File: src/rtl/demultiplexer_1to2_seq.sv
// Rebuilds a 2-bit word from a tagged serial stream: tag 0 = bit 0, then tag 1 = bit 1; out-of-order tags set sticky seq_err.
// One-cycle latency from the bit-1 transfer to out_valid; in_ready follows out_ready while a word is held.
module demultiplexer_1to2_seq #(
  parameter int CNT_W = 8
) (
  input  logic             clk,
  input  logic             reset,
  input  logic             in_data,
  input  logic             select,
  input  logic             in_valid,
  output logic             in_ready,
  output logic [1:0]       out,
  output logic             out_valid,
  input  logic             out_ready,
  output logic             seq_err,
  input  logic             err_clr,
  output logic [CNT_W-1:0] frame_count
);

  typedef enum logic [1:0] {WAIT0, WAIT1, FULL} state_t;

  state_t state;
  logic   bit0;
  logic   xfer;

  assign in_ready = (state == FULL) ? out_ready : 1'b1;
  assign xfer     = in_valid & in_ready;

  always_ff @(posedge clk or posedge reset) begin
    if (reset) begin
      state       <= WAIT0;
      bit0        <= 1'b0;
      out         <= 2'b00;
      out_valid   <= 1'b0;
      seq_err     <= 1'b0;
      frame_count <= '0;
    end else begin
      // Error sets below are written later so they win over a same-cycle clear.
      if (err_clr)
        seq_err <= 1'b0;
      case (state)
        WAIT0: begin
          if (xfer) begin
            if (!select) begin
              bit0  <= in_data;
              state <= WAIT1;
            end else begin
              seq_err <= 1'b1;
            end
          end
        end
        WAIT1: begin
          if (xfer) begin
            if (select) begin
              out         <= {in_data, bit0};
              out_valid   <= 1'b1;
              frame_count <= frame_count + {{(CNT_W-1){1'b0}}, 1'b1};
              state       <= FULL;
            end else begin
              seq_err <= 1'b1;
              bit0    <= in_data;
            end
          end
        end
        FULL: begin
          if (out_ready) begin
            out_valid <= 1'b0;
            state     <= WAIT0;
            // The slot frees this cycle, so a tag-0 bit arriving now is not lost.
            if (xfer) begin
              if (!select) begin
                bit0  <= in_data;
                state <= WAIT1;
              end else begin
                seq_err <= 1'b1;
              end
            end
          end
        end
        default: state <= WAIT0;
      endcase
    end
  end

endmodule

File: config.mk
export PLATFORM = asap7
export DESIGN_NAME = demultiplexer_1to2_seq
export DESIGN_NICKNAME = d
export VERILOG_FILES = /design/src/rtl/demultiplexer_1to2_seq.sv
export SDC_FILE = /design/constraint.sdc
export NUM_CORES = 1
export LEC_CHECK = 0
export BUFFER_PORTS_ARGS = -buffer_cell BUFx3_ASAP7_75t_R
export CORE_MARGIN = 1
export CORE_UTILIZATION = 49
export CORNER = WC
export CTS_BUF_LIST = BUFx4_ASAP7_75t_R
export DETAILED_ROUTE_END_ITERATION = 7
export PLACE_DENSITY = 0.78
export SLEW_MARGIN = 40
export SYNTH_ARGS = -nofsm -noshare
export SYNTH_HDL_FRONTEND = slang
export SYNTH_SLANG_ARGS = --single-unit
File: constraint.sdc
# times in ps, capacitances in fF
create_clock -name clk -period 330 [get_ports clk]
set_input_delay 33 -clock clk [delete_from_list [all_inputs] [get_ports clk]]
set_output_delay 33 -clock clk [all_outputs]
set_load 2 [all_outputs]
---- After elaboration in Yosys (flattened, before gate mapping) ----
Cells that the tools add are included.
cells by class
  add/subtract/negate cells ............... 1
  equal/unequal tests ..................... 7
  mux-type cells .......................... 24
  bitwise gates (word level) .............. 1
  reduce and logical (&&, ||, !) cells .... 8
operators with widths
  kind                                                  count
  two-way mux 1 bit                                     15
  two-way mux 2 bit                                     5
  inequality test 2 bit (second input constant)         5
  adder 8 x 1 -> 8 bit (second input constant)          1
  one-hot mux 2 bit (3 select lines)                    1
  AND reduction 5 bit                                   1
  one-hot mux 1 bit (2 select lines)                    2
  AND reduction 4 bit                                   1
  nonzero test 2 bit                                    2
  one-hot mux 1 bit (3 select lines)                    1
  AND reduction 3 bit                                   1
  equality test 2 x 1 -> 1 bit (second input constant)  1
  equality test 2 bit (second input constant)           1
  zero test 2 bit                                       1
  AND reduction 2 bit                                   1
  OR reduction 2 bit                                    1
  AND 1 bit                                             1
word-level totals
  register bits ........................... 15
  bits of input ports ..................... 7
  output and inout port bits .............. 13
  word-level logic and storage cells ...... 47

---- Logic depth before layout (Yosys ltp) ----
Gate-level depths: netlist of the first run.
  depth in word-level cells ............... 6
  gate-level depth with buffers ........... 5
  mapped depth without buffers ............ 4

---- Worst setup path before layout of the first run ----
Ideal clock, no wire load.
  path kind ............................... register -> register
  from .................................... register frame_count[1]
  to ...................................... register frame_count[7]
  setup time .............................. 38.0 ps
  arrival ................................. 343.2 ps
  required time ........................... 292.0 ps
  slack ................................... -51.1 ps
  cell stages (with the launch flop) ...... 5
  buffers on the path ..................... 0
  clock period less this slack ............ 381.1 ps
  cell sequence ........................... DFFASRHQNx1 > OR2x2 > OR5x1 > OR5x1 > XNOR2x1
between the ends
  longest elaborated chain between the ends .. 1
RTL lines
  what                      RTL line  RTL
  start: declaration        17        output logic [CNT_W-1:0] frame_count
  start signal: assignment  57        frame_count <= frame_count + {{(CNT_W-1){1'b0}}, 1'b1};
  adder 8 x 1 -> 8 bit      57
No other way between the ends.
A chain may end at the register's enable or synchronous reset.

---- Final worst setup path of the first run ----
  from .................................... register frame_count[2]
  to ...................................... register frame_count[7]
The elaborated chain is that of the path after synthesis.

==> impl_metrics.csv, run 1 <==
group,metric,value,unit
die,die-area,44.7,sq um
die,fp.dieH,6.69,um
worst_setup_path,crit_type,"flop to flop",
yosys,synth_top_cell_area_share,52.8,%
power_and_ir_drop,switching_share,32.9,%
power_and_ir_drop,vdd_ir_drop_max,3.61,mV
worst_setup_path,critPathLaunchType,"flop",
power_and_ir_drop,power_density,10800,nW/um^2
global_route,grt-ovfl-total,0,
drt,dr.first_iter.drc_count,9,
cells_and_area,syn2layout_area_growth,44.8,%
die,num_rows,17,
worst_setup_path,cp_data_arrival_time,386,ps
yosys,synthTopCellsByArea,"DFFASRHQNx1, INVx1, XNOR2x2",
clocking,root_buffer,"BUFx4",
clocking,ctsLongestPathBuffers,2,
drt,routed-wl-m4,18,um
status,violations,"setup timing",
min_path,hold_class,"primary input to flop",
sta,timing.final.ws_setup,-9.71,ps
worst_setup_path,cp-end-kind,"flop",
yosys,avgSynthCellArea,0.144,sq um
sta,setup_violations,3,
run,maxCapViolations,0,
power_and_ir_drop,pwr-share-comb,43.8,%
sta,maxSlewViolCount,0,
place,hpwl,148,um
place,globalplace.congestion,0.496,
yosys,yosys_warnings,1,
yosys,ys_ff_latch,15,
drt,dr_total_vias,775,
drt,drcViolationCount,0,
yosys,synth_top_cell_by_area,"DFFASRHQNx1",
global_route,grt_pass1_vias,779,
cells_and_area,multiInputGateArea,4.08,sq um
power_and_ir_drop,p_leak,144,nW
power_and_ir_drop,power,168,uW
sta,relSlewSlack,73.7,%
clocking,htreeDepth,1,
clocking,clk_latency,72,ps
power_and_ir_drop,power.share.clock,16.1,%
sta,final_hold_viol_count,0,
drt,ant_nets,0,
place,dpl_worst_slack,-22.7,ps
yosys,syn_inst,75,
clocking,tritoncts,"done",
drt,viasPerCell,4.81,
sta,setup_tns,-11.4,ps
global_route,grtUsageTotal,5.75,%
sta,layout_min_cycle_time,340,ps
die,initial_core_util,50.5,%
drt,post_drt_wl_per_cell,1.13,um
global_route,grt_start_max_net_pins,10,
power_and_ir_drop,p_int,113,uW
cells_and_area,final-seq-area,5.69,sq um
clocking,cts_buffers,3,
place,place_area,14.7,sq um
status,status,"complete, but fails checks",
sta,period_share,103,%
power_and_ir_drop,seq_power_share,40.1,%
cells_and_area,drive_gt1_share,40.9,%
worst_setup_path,required,376,ps
yosys,yosysUniqueCellTypes,19,
drt,m2_length,62,um
worst_setup_path,cp_max_fo,4,
global_route,grt_first_pass_wirelength,318,um
die,die_w,6.69,um
cells_and_area,antenna_cells,0,
yosys,yosysSeqAreaShare,52.8,%
die,io_pins,20,
sta,grt_setup_unrepaired,"yes",
place,io_buffers,19,
cells_and_area,design_area,15.6,sq um
die,core,21.3,sq um
cells_and_area,num-fill-cells,126,
sta,fmax,2940,MHz
clocking,clk_pin_slew,29,ps
sta,tightest_slew,84.2,ps
drt,drt-total-wl,182,um
sta,holdWs,18.4,ps
power_and_ir_drop,power.net_switching,55.3,uW
cells_and_area,num-nets-final,135,
sta,fin_worst_skew,3.89,ps
drt,wl_m3,87,um
clocking,cts.sinks,15,
yosys,synth_area,10.8,sq um
drt,first_pass_iters,2,
==> area by class of cell <==
type,instances,share of cell area (%)
Tap cell,34,6.36
Multi-Input combinational cell,37,26.2
Clock inverter,1,0.374
Tie cell,15,4.21
Sequential cell,15,36.4
Timing Repair Buffer,36,18.9
Inverter,20,5.61
Clock buffer,3,1.96
==> metrics by stage <==
stage	cells	utilization [%]
detailed placement	150	68.7
global placement	148	67.9
CTS	160	72.6
global route	161	73.2
floorplan	89	-
finish	161	73.2
==> layout by cell type (no fill, tap or decap) <==
cell type / Yosys / layout
AND2x2: 2 / 2
AND3x1: 1 / 1
AO21x1: 4 / 4
AO22x1: 1 / 1
AO32x1: 2 / 2
BUFx2: 2 / 14
BUFx3: 0 / 22
BUFx4: 0 / 3
DFFASRHQNx1: 15 / 15
INVx1: 20 / 20
INVx2: 0 / 1
NAND2x1: 6 / 6
NOR2x1: 3 / 2
NOR2x2: 0 / 1
OA21x2: 3 / 3
OAI21x1: 1 / 1
OR2x2: 1 / 1
OR3x1: 3 / 3
OR4x1: 1 / 1
OR5x1: 2 / 2
TIEHIx1: 1 / 15
XNOR2x1: 2 / 2
XNOR2x2: 5 / 5
==> timing repair <==
item	CTS	global route
pin swaps	1	1
gates resized for setup	1	1
hold endpoints to repair	9	0
endpoints found under the setup margin	6	6
setup buffers	0	1
hold buffers	6	0
==> registers in the layout, indices dropped and copies added, names as in the netlist <==
name / count
bit0: 1
frame_count: 8
out: 2
out_valid: 1
seq_err: 1
state: 2
==> cells in the mapped netlist <==
master,number
OR3x1,3
XNOR2x2,5
OR4x1,1
AND3x1,1
BUFx2,2
DFFASRHQNx1,15
INVx1,20
OA21x2,3
AO22x1,1
NOR2x1,3
AO21x1,4
AO32x1,2
TIEHIx1,1
AND2x2,2
XNOR2x1,2
OR5x1,2
OAI21x1,1
NAND2x1,6
OR2x2,1
==> routing by layer <==
layer | vias up | part of all wire [%] | GRT usage [%]
M1 | 316 | - | -
M2 | 395 | 34 | 11.8
M3 | 47 | 48 | 10.6
M4 | 17 | 9.9 | 2.43
M5 | 0 | 7.7 | 3.78
M6 | 0 | 0 | 0
M7 | - | 0 | 0
==> power by group through the flow <==
| stage | registers [mW] | clock network [mW] | logic [mW] |
|---|---|---|---|
| after floorplan | 0.0695 | 0 | 0.0418 |
| after global placement | 0.0679 | 0 | 0.0708 |
| after detailed placement | 0.0682 | 0 | 0.0720 |
| after CTS | 0.0673 | 0.0275 | 0.0737 |
| after global routing | 0.0682 | 0.0292 | 0.0772 |
| final | 0.0673 | 0.0270 | 0.0736 |
==> final timing paths <==
check	from	end	slack, ps	depth (start not counted)
setup / recovery	frame_count[2]	frame_count[7]	-10	4
hold / removal	err_clr	seq_err	18	4
setup reg to reg	frame_count[2]	frame_count[7]	-10	4
hold reg to reg	frame_count[7]	frame_count[7]	103	2
max in group asynchronous	reset	frame_count[3]	226	5
min in group asynchronous	reset	frame_count[7]	24	4
==> kinds of logic after synthesis <==
logic type	Yosys count	synth area share (%)
DFF	15	52.8
AOI/OAI and AO/OA	11	10.6
xor gates and xnor gates	7	10.7
and+or+nand+nor	19	16.1
other	1	0.406
buffers and inverters	22	9.47
==> critical path, stage by stage (launching register included) <==
cell and delay, ps:
DFFASRHQNx1 94, OR2x2 42, OR5x1 74, OR5x1 84, XNOR2x1 20
No activity file was read; power rests on OpenSTA's default activity.
==> run 2: changes to the inputs <==
--- a/config.mk
+++ b/config.mk
@@ -11,6 +11,7 @@
 export CORNER = WC
 export CTS_BUF_LIST = BUFx4_ASAP7_75t_R
 export DETAILED_ROUTE_END_ITERATION = 7
+export GPL_TIMING_DRIVEN = 0
 export PLACE_DENSITY = 0.78
 export SLEW_MARGIN = 40
 export SYNTH_ARGS = -nofsm -noshare
==> run 2 against run 1 <==
  * The flow still finishes with violations (setup timing)
  * Core utilization is 2.3 points higher
  * Non-clock buffer count is 3 higher
  * Clock skew down 0.95 ps
  * Cell area grew 3.2%
  * Critical path depth did not move
  * Cell count grew 1.9%
  * Via count grew 4.0%
  * Routed wire length is 9.9% higher
  * First-iteration DRC count grew 67%
  * Flip-flop and latch count unchanged
  * Register-to-register slack worse by 19 ps
  * Hold slack worse by 13 ps
==> impl_metrics.csv, run 2 (synthesized netlist as in run 1, its figures left out) <==
group,metric,value,unit
sta,relSlewSlack,76.8,%
die,num_rows,17,
cells_and_area,num-fill-cells,103,
die,core,21.3,sq um
worst_setup_path,critPathBufInv,0,
worst_setup_path,cpMaxStageDelayCell,"DFFASRHQNx1",
sta,setup_violations,5,
drt,drcViolationCount,0,
sta,tightest_slew,74.2,ps
clocking,htreeDepth,1,
cells_and_area,antenna_cells,0,
die,die-area,44.7,sq um
power_and_ir_drop,power_density,10700,nW/um^2
cells_and_area,num-nets-final,138,
drt,routed-wl-m4,17,um
run,maxCapViolations,0,
global_route,grt_first_pass_wirelength,326,um
worst_setup_path,crit_path_max_incr_delay,97,ps
clocking,cts.sinks,15,
cells_and_area,layout.cells.non_filler,164,
worst_setup_path,ff2ff_path_depth,4,
status,status,"complete, but fails checks",
sta,layout_min_cycle_time,359,ps
place,globalplace.congestion,0.494,
drt,m2_length,64,um
drt,dr_total_vias,806,
worst_setup_path,cp_max_fo,4,
worst_setup_path,cp-end-kind,"flop",
sta,maxSlewViolCount,0,
worst_setup_path,reg2reg_to,"frame_count[7]",
global_route,grt_start_max_net_pins,10,
cells_and_area,final_cell_mix,"BUFx3, INVx1, DFFASRHQNx1, TIEHIx1, BUFx2",
worst_setup_path,cp_data_arrival_time,404,ps
cells_and_area,max_flop_register,"frame_count",
cells_and_area,largest_reg_flops,8,
power_and_ir_drop,p_leak,157,nW
place,hpwl,140,um
die,initial_core_util,50.5,%
global_route,grtUsageTotal,6.08,%
global_route,grt_pass1_vias,770,
clocking,clk_pin_slew,27,ps
min_path,hold_end,"out_valid",
power_and_ir_drop,vdd_ir_drop_max,3.63,mV
min_path,holdCritStartpoint,"out_ready",
cells_and_area,multiInputGateArea,4.14,sq um
status,violations,"setup timing",
cells_and_area,top_regs,"frame_count (8), out (2), state (2)",
sta,grt_setup_unrepaired,"yes",
min_path,hold-path-cell-count,3,
clocking,cts_buffers,3,
drt,first_pass_iters,2,
place,io_buffers,19,
clocking,tritoncts,"done",
die,die_w,6.69,um
drt,drt-total-wl,200,um
drt,post_drt_wl_per_cell,1.22,um
sta,fmax,2780,MHz
sta,holdWs,5.62,ps
drt,dr.first_iter.drc_count,15,
place,dp_cells,144,
worst_setup_path,crit_chain,"OR2x2 > OR5x1 > OR5x1 > XNOR2x1",
sta,fin_worst_skew,2.93,ps
worst_setup_path,crit_family,"simple AND/OR/NAND/NOR gates",
sta,period_share,109,%
sta,final_hold_viol_count,0,
cells_and_area,drive_gt1_share,43.8,%
clocking,clk_latency,71,ps
worst_setup_path,rr_startpoint,"frame_count[2]",
worst_setup_path,path_depth,4,
cells_and_area,syn2layout_area_growth,49.4,%
worst_setup_path,startpoint,"frame_count[2]",
die,io_pins,20,
worst_setup_path,crit_type,"flop to flop",
drt,wl_m3,104,um
worst_setup_path,rrSetupSlack,-29,ps
worst_setup_path,critPathLaunchType,"flop",
cells_and_area,final_common_cell,"BUFx3",
global_route,grt-ovfl-total,0,
min_path,hold_class,"primary input to flop",
clocking,root_buffer,"BUFx4",
worst_setup_path,required,374,ps
drt,ant_nets,0,
clocking,ctsLongestPathBuffers,2,
drt,viasPerCell,4.91,
sta,timing.final.ws_setup,-29.1,ps
die,fp.dieH,6.69,um
cells_and_area,final-seq-area,5.69,sq um
worst_setup_path,cp_common_cell,"OR5x1",
==> run 2: metrics by stage <==
step	worst slack [ps]	utilization (%)	total power, mW	instance area, sq um	setup TNS [ps]
after floorplan	-48.7	-	0.111	11.5	-123
after global placement	-58.2	66.2	0.134	14.1	-174
after detailed placement	-60.1	67.0	0.136	14.3	-191
after CTS	-29.6	72.9	0.171	15.5	-97.5
after global routing	-33.3	75.5	0.178	16.1	-121
final	-29.1	75.5	0.172	16.1	-96.3
==> run 2: metal layers <==
layer / GRT usage (%) / vias up / part of all wire (%)
M1: - / 322 / -
M2: 10.4 / 428 / 32
M3: 12.9 / 41 / 52
M4: 2.72 / 15 / 8.5
M5: 3.88 / 0 / 7.0
M6: 0 / 0 / 0
M7: 0 / - / 0
==> run 2: worst max path at each step <==
stage                                 to
after global placement    frame_count[7]
after CTS                 frame_count[7]
after floorplan           frame_count[7]
after detailed placement  frame_count[7]
final                     frame_count[7]
after global routing      frame_count[7]
==> run 2: area by class of cell <==
cell class | instances | area share [%]
Tap cell | 34 | 6.16
Tie cell | 15 | 4.08
Clock buffer | 4 | 2.54
Inverter | 20 | 5.53
Multi-Input combinational cell | 37 | 25.7
Sequential cell | 15 | 35.3
Buffer | 2 | 1.36
Timing Repair Buffer | 37 | 19.3
==> run 2: worst reg2reg max path, stage delays in order (launching register included) <==
cell and delay (ps):
DFFASRHQNx1 97, OR2x2 42, OR5x1 88, OR5x1 85
XNOR2x1 21
==> run 2: timing repair <==
action,CTS,global route
pin swaps,1,6
hold buffers,5,0
setup buffers,6,5
resized for setup,1,4
endpoints found under the hold margin,8,0
endpoints found under the setup margin,6,7
==> run 2: power by group <==
part	switching (mW)	internal, mW	leakage [nW]
Combinational	0.0313	0.0419	113
Sequential	0.0114	0.0576	36.7
Clock	0.0128	0.0170	6.60
==> run 3: changes to the inputs <==
--- a/config.mk
+++ b/config.mk
@@ -6,13 +6,15 @@
 export NUM_CORES = 1
 export LEC_CHECK = 0
 export BUFFER_PORTS_ARGS = -buffer_cell BUFx3_ASAP7_75t_R
+export CELL_PAD_IN_SITES_DETAIL_PLACEMENT = 2
+export CELL_PAD_IN_SITES_GLOBAL_PLACEMENT = 2
 export CORE_MARGIN = 1
-export CORE_UTILIZATION = 49
+export CORE_UTILIZATION = 32
 export CORNER = WC
 export CTS_BUF_LIST = BUFx4_ASAP7_75t_R
 export DETAILED_ROUTE_END_ITERATION = 7
 export GPL_TIMING_DRIVEN = 0
-export PLACE_DENSITY = 0.78
+export PLACE_DENSITY_LB_ADDON = 0.1
 export SLEW_MARGIN = 40
 export SYNTH_ARGS = -nofsm -noshare
 export SYNTH_HDL_FRONTEND = slang
==> run 3 against run 2 <==
  * The flow still finishes with violations (setup timing)
  * Sequential share of layout area shrank 0.69 points
  * Clock power is essentially flat
  * Non-clock buffer count grew 1
  * Die area grew 36%
  * Critical path type unchanged
  * Clock-buffer cell count is the same
  * Cell count grew 5.5%
  * Critical path depth is the same
  * Register-to-register slack is essentially flat
  * Combinational power grew 2%
  * Global-route usage shrank 1.2 points
  * Clock skew shrank 1.2 ps
  * Core utilization shrank 25 points
==> impl_metrics.csv, run 3 (synthesized netlist as in run 1, its figures left out) <==
group,metric,value,unit
drt,post_drt_wl_per_cell,1.27,um
worst_setup_path,cp_data_arrival_time,404,ps
die,initial_core_util,33.2,%
worst_setup_path,crit_path_max_incr_delay,94,ps
clocking,tritoncts,"done",
cells_and_area,num-nets-final,139,
worst_setup_path,critPathLaunchType,"flop",
clocking,clk_latency,70,ps
global_route,grt_pass1_vias,877,
sta,layout_min_cycle_time,358,ps
global_route,grt-ovfl-total,0,
sta,relSlewSlack,76.5,%
cells_and_area,layout.cells.non_filler,173,
power_and_ir_drop,p_leak,158,nW
min_path,hold_class,"primary input to flop",
power_and_ir_drop,vdd_ir_drop_max,3.90,mV
worst_setup_path,critPathBufInv,0,
worst_setup_path,cpMaxStageDelayCell,"DFFASRHQNx1",
status,status,"complete, but fails checks",
sta,timing.final.ws_setup,-28.4,ps
die,core,32.5,sq um
drt,dr.first_iter.drc_count,18,
sta,tightest_slew,75.3,ps
global_route,grtUsageTotal,4.85,%
drt,drt-total-wl,220,um
sta,grt_setup_unrepaired,"yes",
drt,viasPerCell,4.68,
worst_setup_path,ff2ff_path_depth,4,
worst_setup_path,cp_max_fo,5,
drt,dr_total_vias,810,
worst_setup_path,path_depth,4,
sta,maxSlewViolCount,0,
clocking,cts.sinks,15,
cells_and_area,final_common_cell,"BUFx3",
cells_and_area,syn2layout_area_growth,52.4,%
die,die_w,7.80,um
clocking,htreeDepth,1,
die,fp.dieH,7.80,um
cells_and_area,drive_gt1_share,44.3,%
worst_setup_path,cp_common_cell,"OR5x1",
sta,fin_worst_skew,1.78,ps
drt,ant_nets,0,
min_path,hold-path-cell-count,3,
status,violations,"setup timing",
die,die-area,60.9,sq um
place,io_buffers,19,
clocking,clk_pin_slew,28,ps
sta,fmax,2790,MHz
place,globalplace.congestion,0.477,
place,dpl_worst_slack,-66.3,ps
place,hpwl,163,um
clocking,root_buffer,"BUFx4",
worst_setup_path,crit_type,"flop to flop",
cells_and_area,max_flop_register,"frame_count",
run,maxCapViolations,0,
sta,setup_violations,5,
worst_setup_path,crit_family,"simple AND/OR/NAND/NOR gates",
place,dp_cells,153,
global_route,grt_start_max_net_pins,10,
clocking,ctsLongestPathBuffers,2,
drt,first_pass_iters,3,
cells_and_area,largest_reg_flops,8,
die,io_pins,20,
drt,drcViolationCount,0,
cells_and_area,final_cell_mix,"BUFx3, INVx1, DFFASRHQNx1, TIEHIx1, BUFx2",
die,num_rows,21,
worst_setup_path,required,375,ps
power_and_ir_drop,power_density,10600,nW/um^2
global_route,grt_first_pass_wirelength,369,um
worst_setup_path,cp-end-kind,"flop",
cells_and_area,antenna_cells,0,
sta,period_share,109,%
sta,final_hold_viol_count,0,
worst_setup_path,crit_chain,"OR2x2 > OR5x1 > OR5x1 > XNOR2x1",
cells_and_area,top_regs,"frame_count (8), out (2), state (2)",
clocking,cts_buffers,3,
run 3: cell count changes in the layout (fill, tap and decap cells not counted), sizes merged:
cell / delta
BUF: +1
run 3: layer usage:
layer | up-vias | wire length [um] | GRT usage (%)
M1 | 324 | - | -
M3 | 31 | 110 | 9.53
M2 | 441 | 79 | 9.31
M4 | 14 | 17 | 2.36
M5 | 0 | 12 | 2.81
M7 | - | 0 | 0
M6 | 0 | 0 | 0
run 3: area by class of cell:
cell class	instances	area, sq um
Tap cell	42	1.22
Buffer	2	0.219
Tie cell	15	0.656
Clock buffer	4	0.408
Timing Repair Buffer	38	3.19
Inverter	20	0.889
Multi-Input combinational cell	37	4.14
Fill cell	245	16.0
Sequential cell	15	5.69
run 3: power breakdown:
part           switching (mW)  leakage, nW  internal [mW]
clock                  0.0130         6.60         0.0170
sequential             0.0112         36.7         0.0576
combinational          0.0319          115         0.0428
run 3: timing repair:
item                                   in CTS  in global routing
hold buffers                                5                  0
setup buffers                               5                  6
cloned                                      0                  0
endpoints found under the hold margin       6                  0
setup endpoints to repair                   6                  6
resized for setup                           1                  4
pin swaps                                   2                  3
run 3: path summary, 6_finish.rpt:
path / to / slack [ps] / from
max: frame_count[7] / -28 / frame_count[1]
min: out_valid / 6 / out_ready
max reg2reg: frame_count[7] / -28 / frame_count[1]
min reg2reg: frame_count[7] / 101 / frame_count[7]
max in group asynchronous: state[0] / 185 / reset
min in group asynchronous: frame_count[7] / 15 / reset
run 3: worst min-delay path: stages:
cell and delay, ps:
BUFx3 23, AO32x1 34, INVx1 11
run 3: metrics by stage:
step	utilization [%]	hold WS (ps)	power, mW	area, sq um	TNS, ps
after floorplan	-	42.4	0.111	11.5	-123
after global routing	50.6	8.94	0.181	16.4	-140
after detailed placement	45.0	41.0	0.137	14.6	-223
final	50.6	6.43	0.174	16.4	-95.3
after CTS	48.6	2.55	0.172	15.8	-94.1
after global placement	44.2	70.5	0.135	14.3	-186
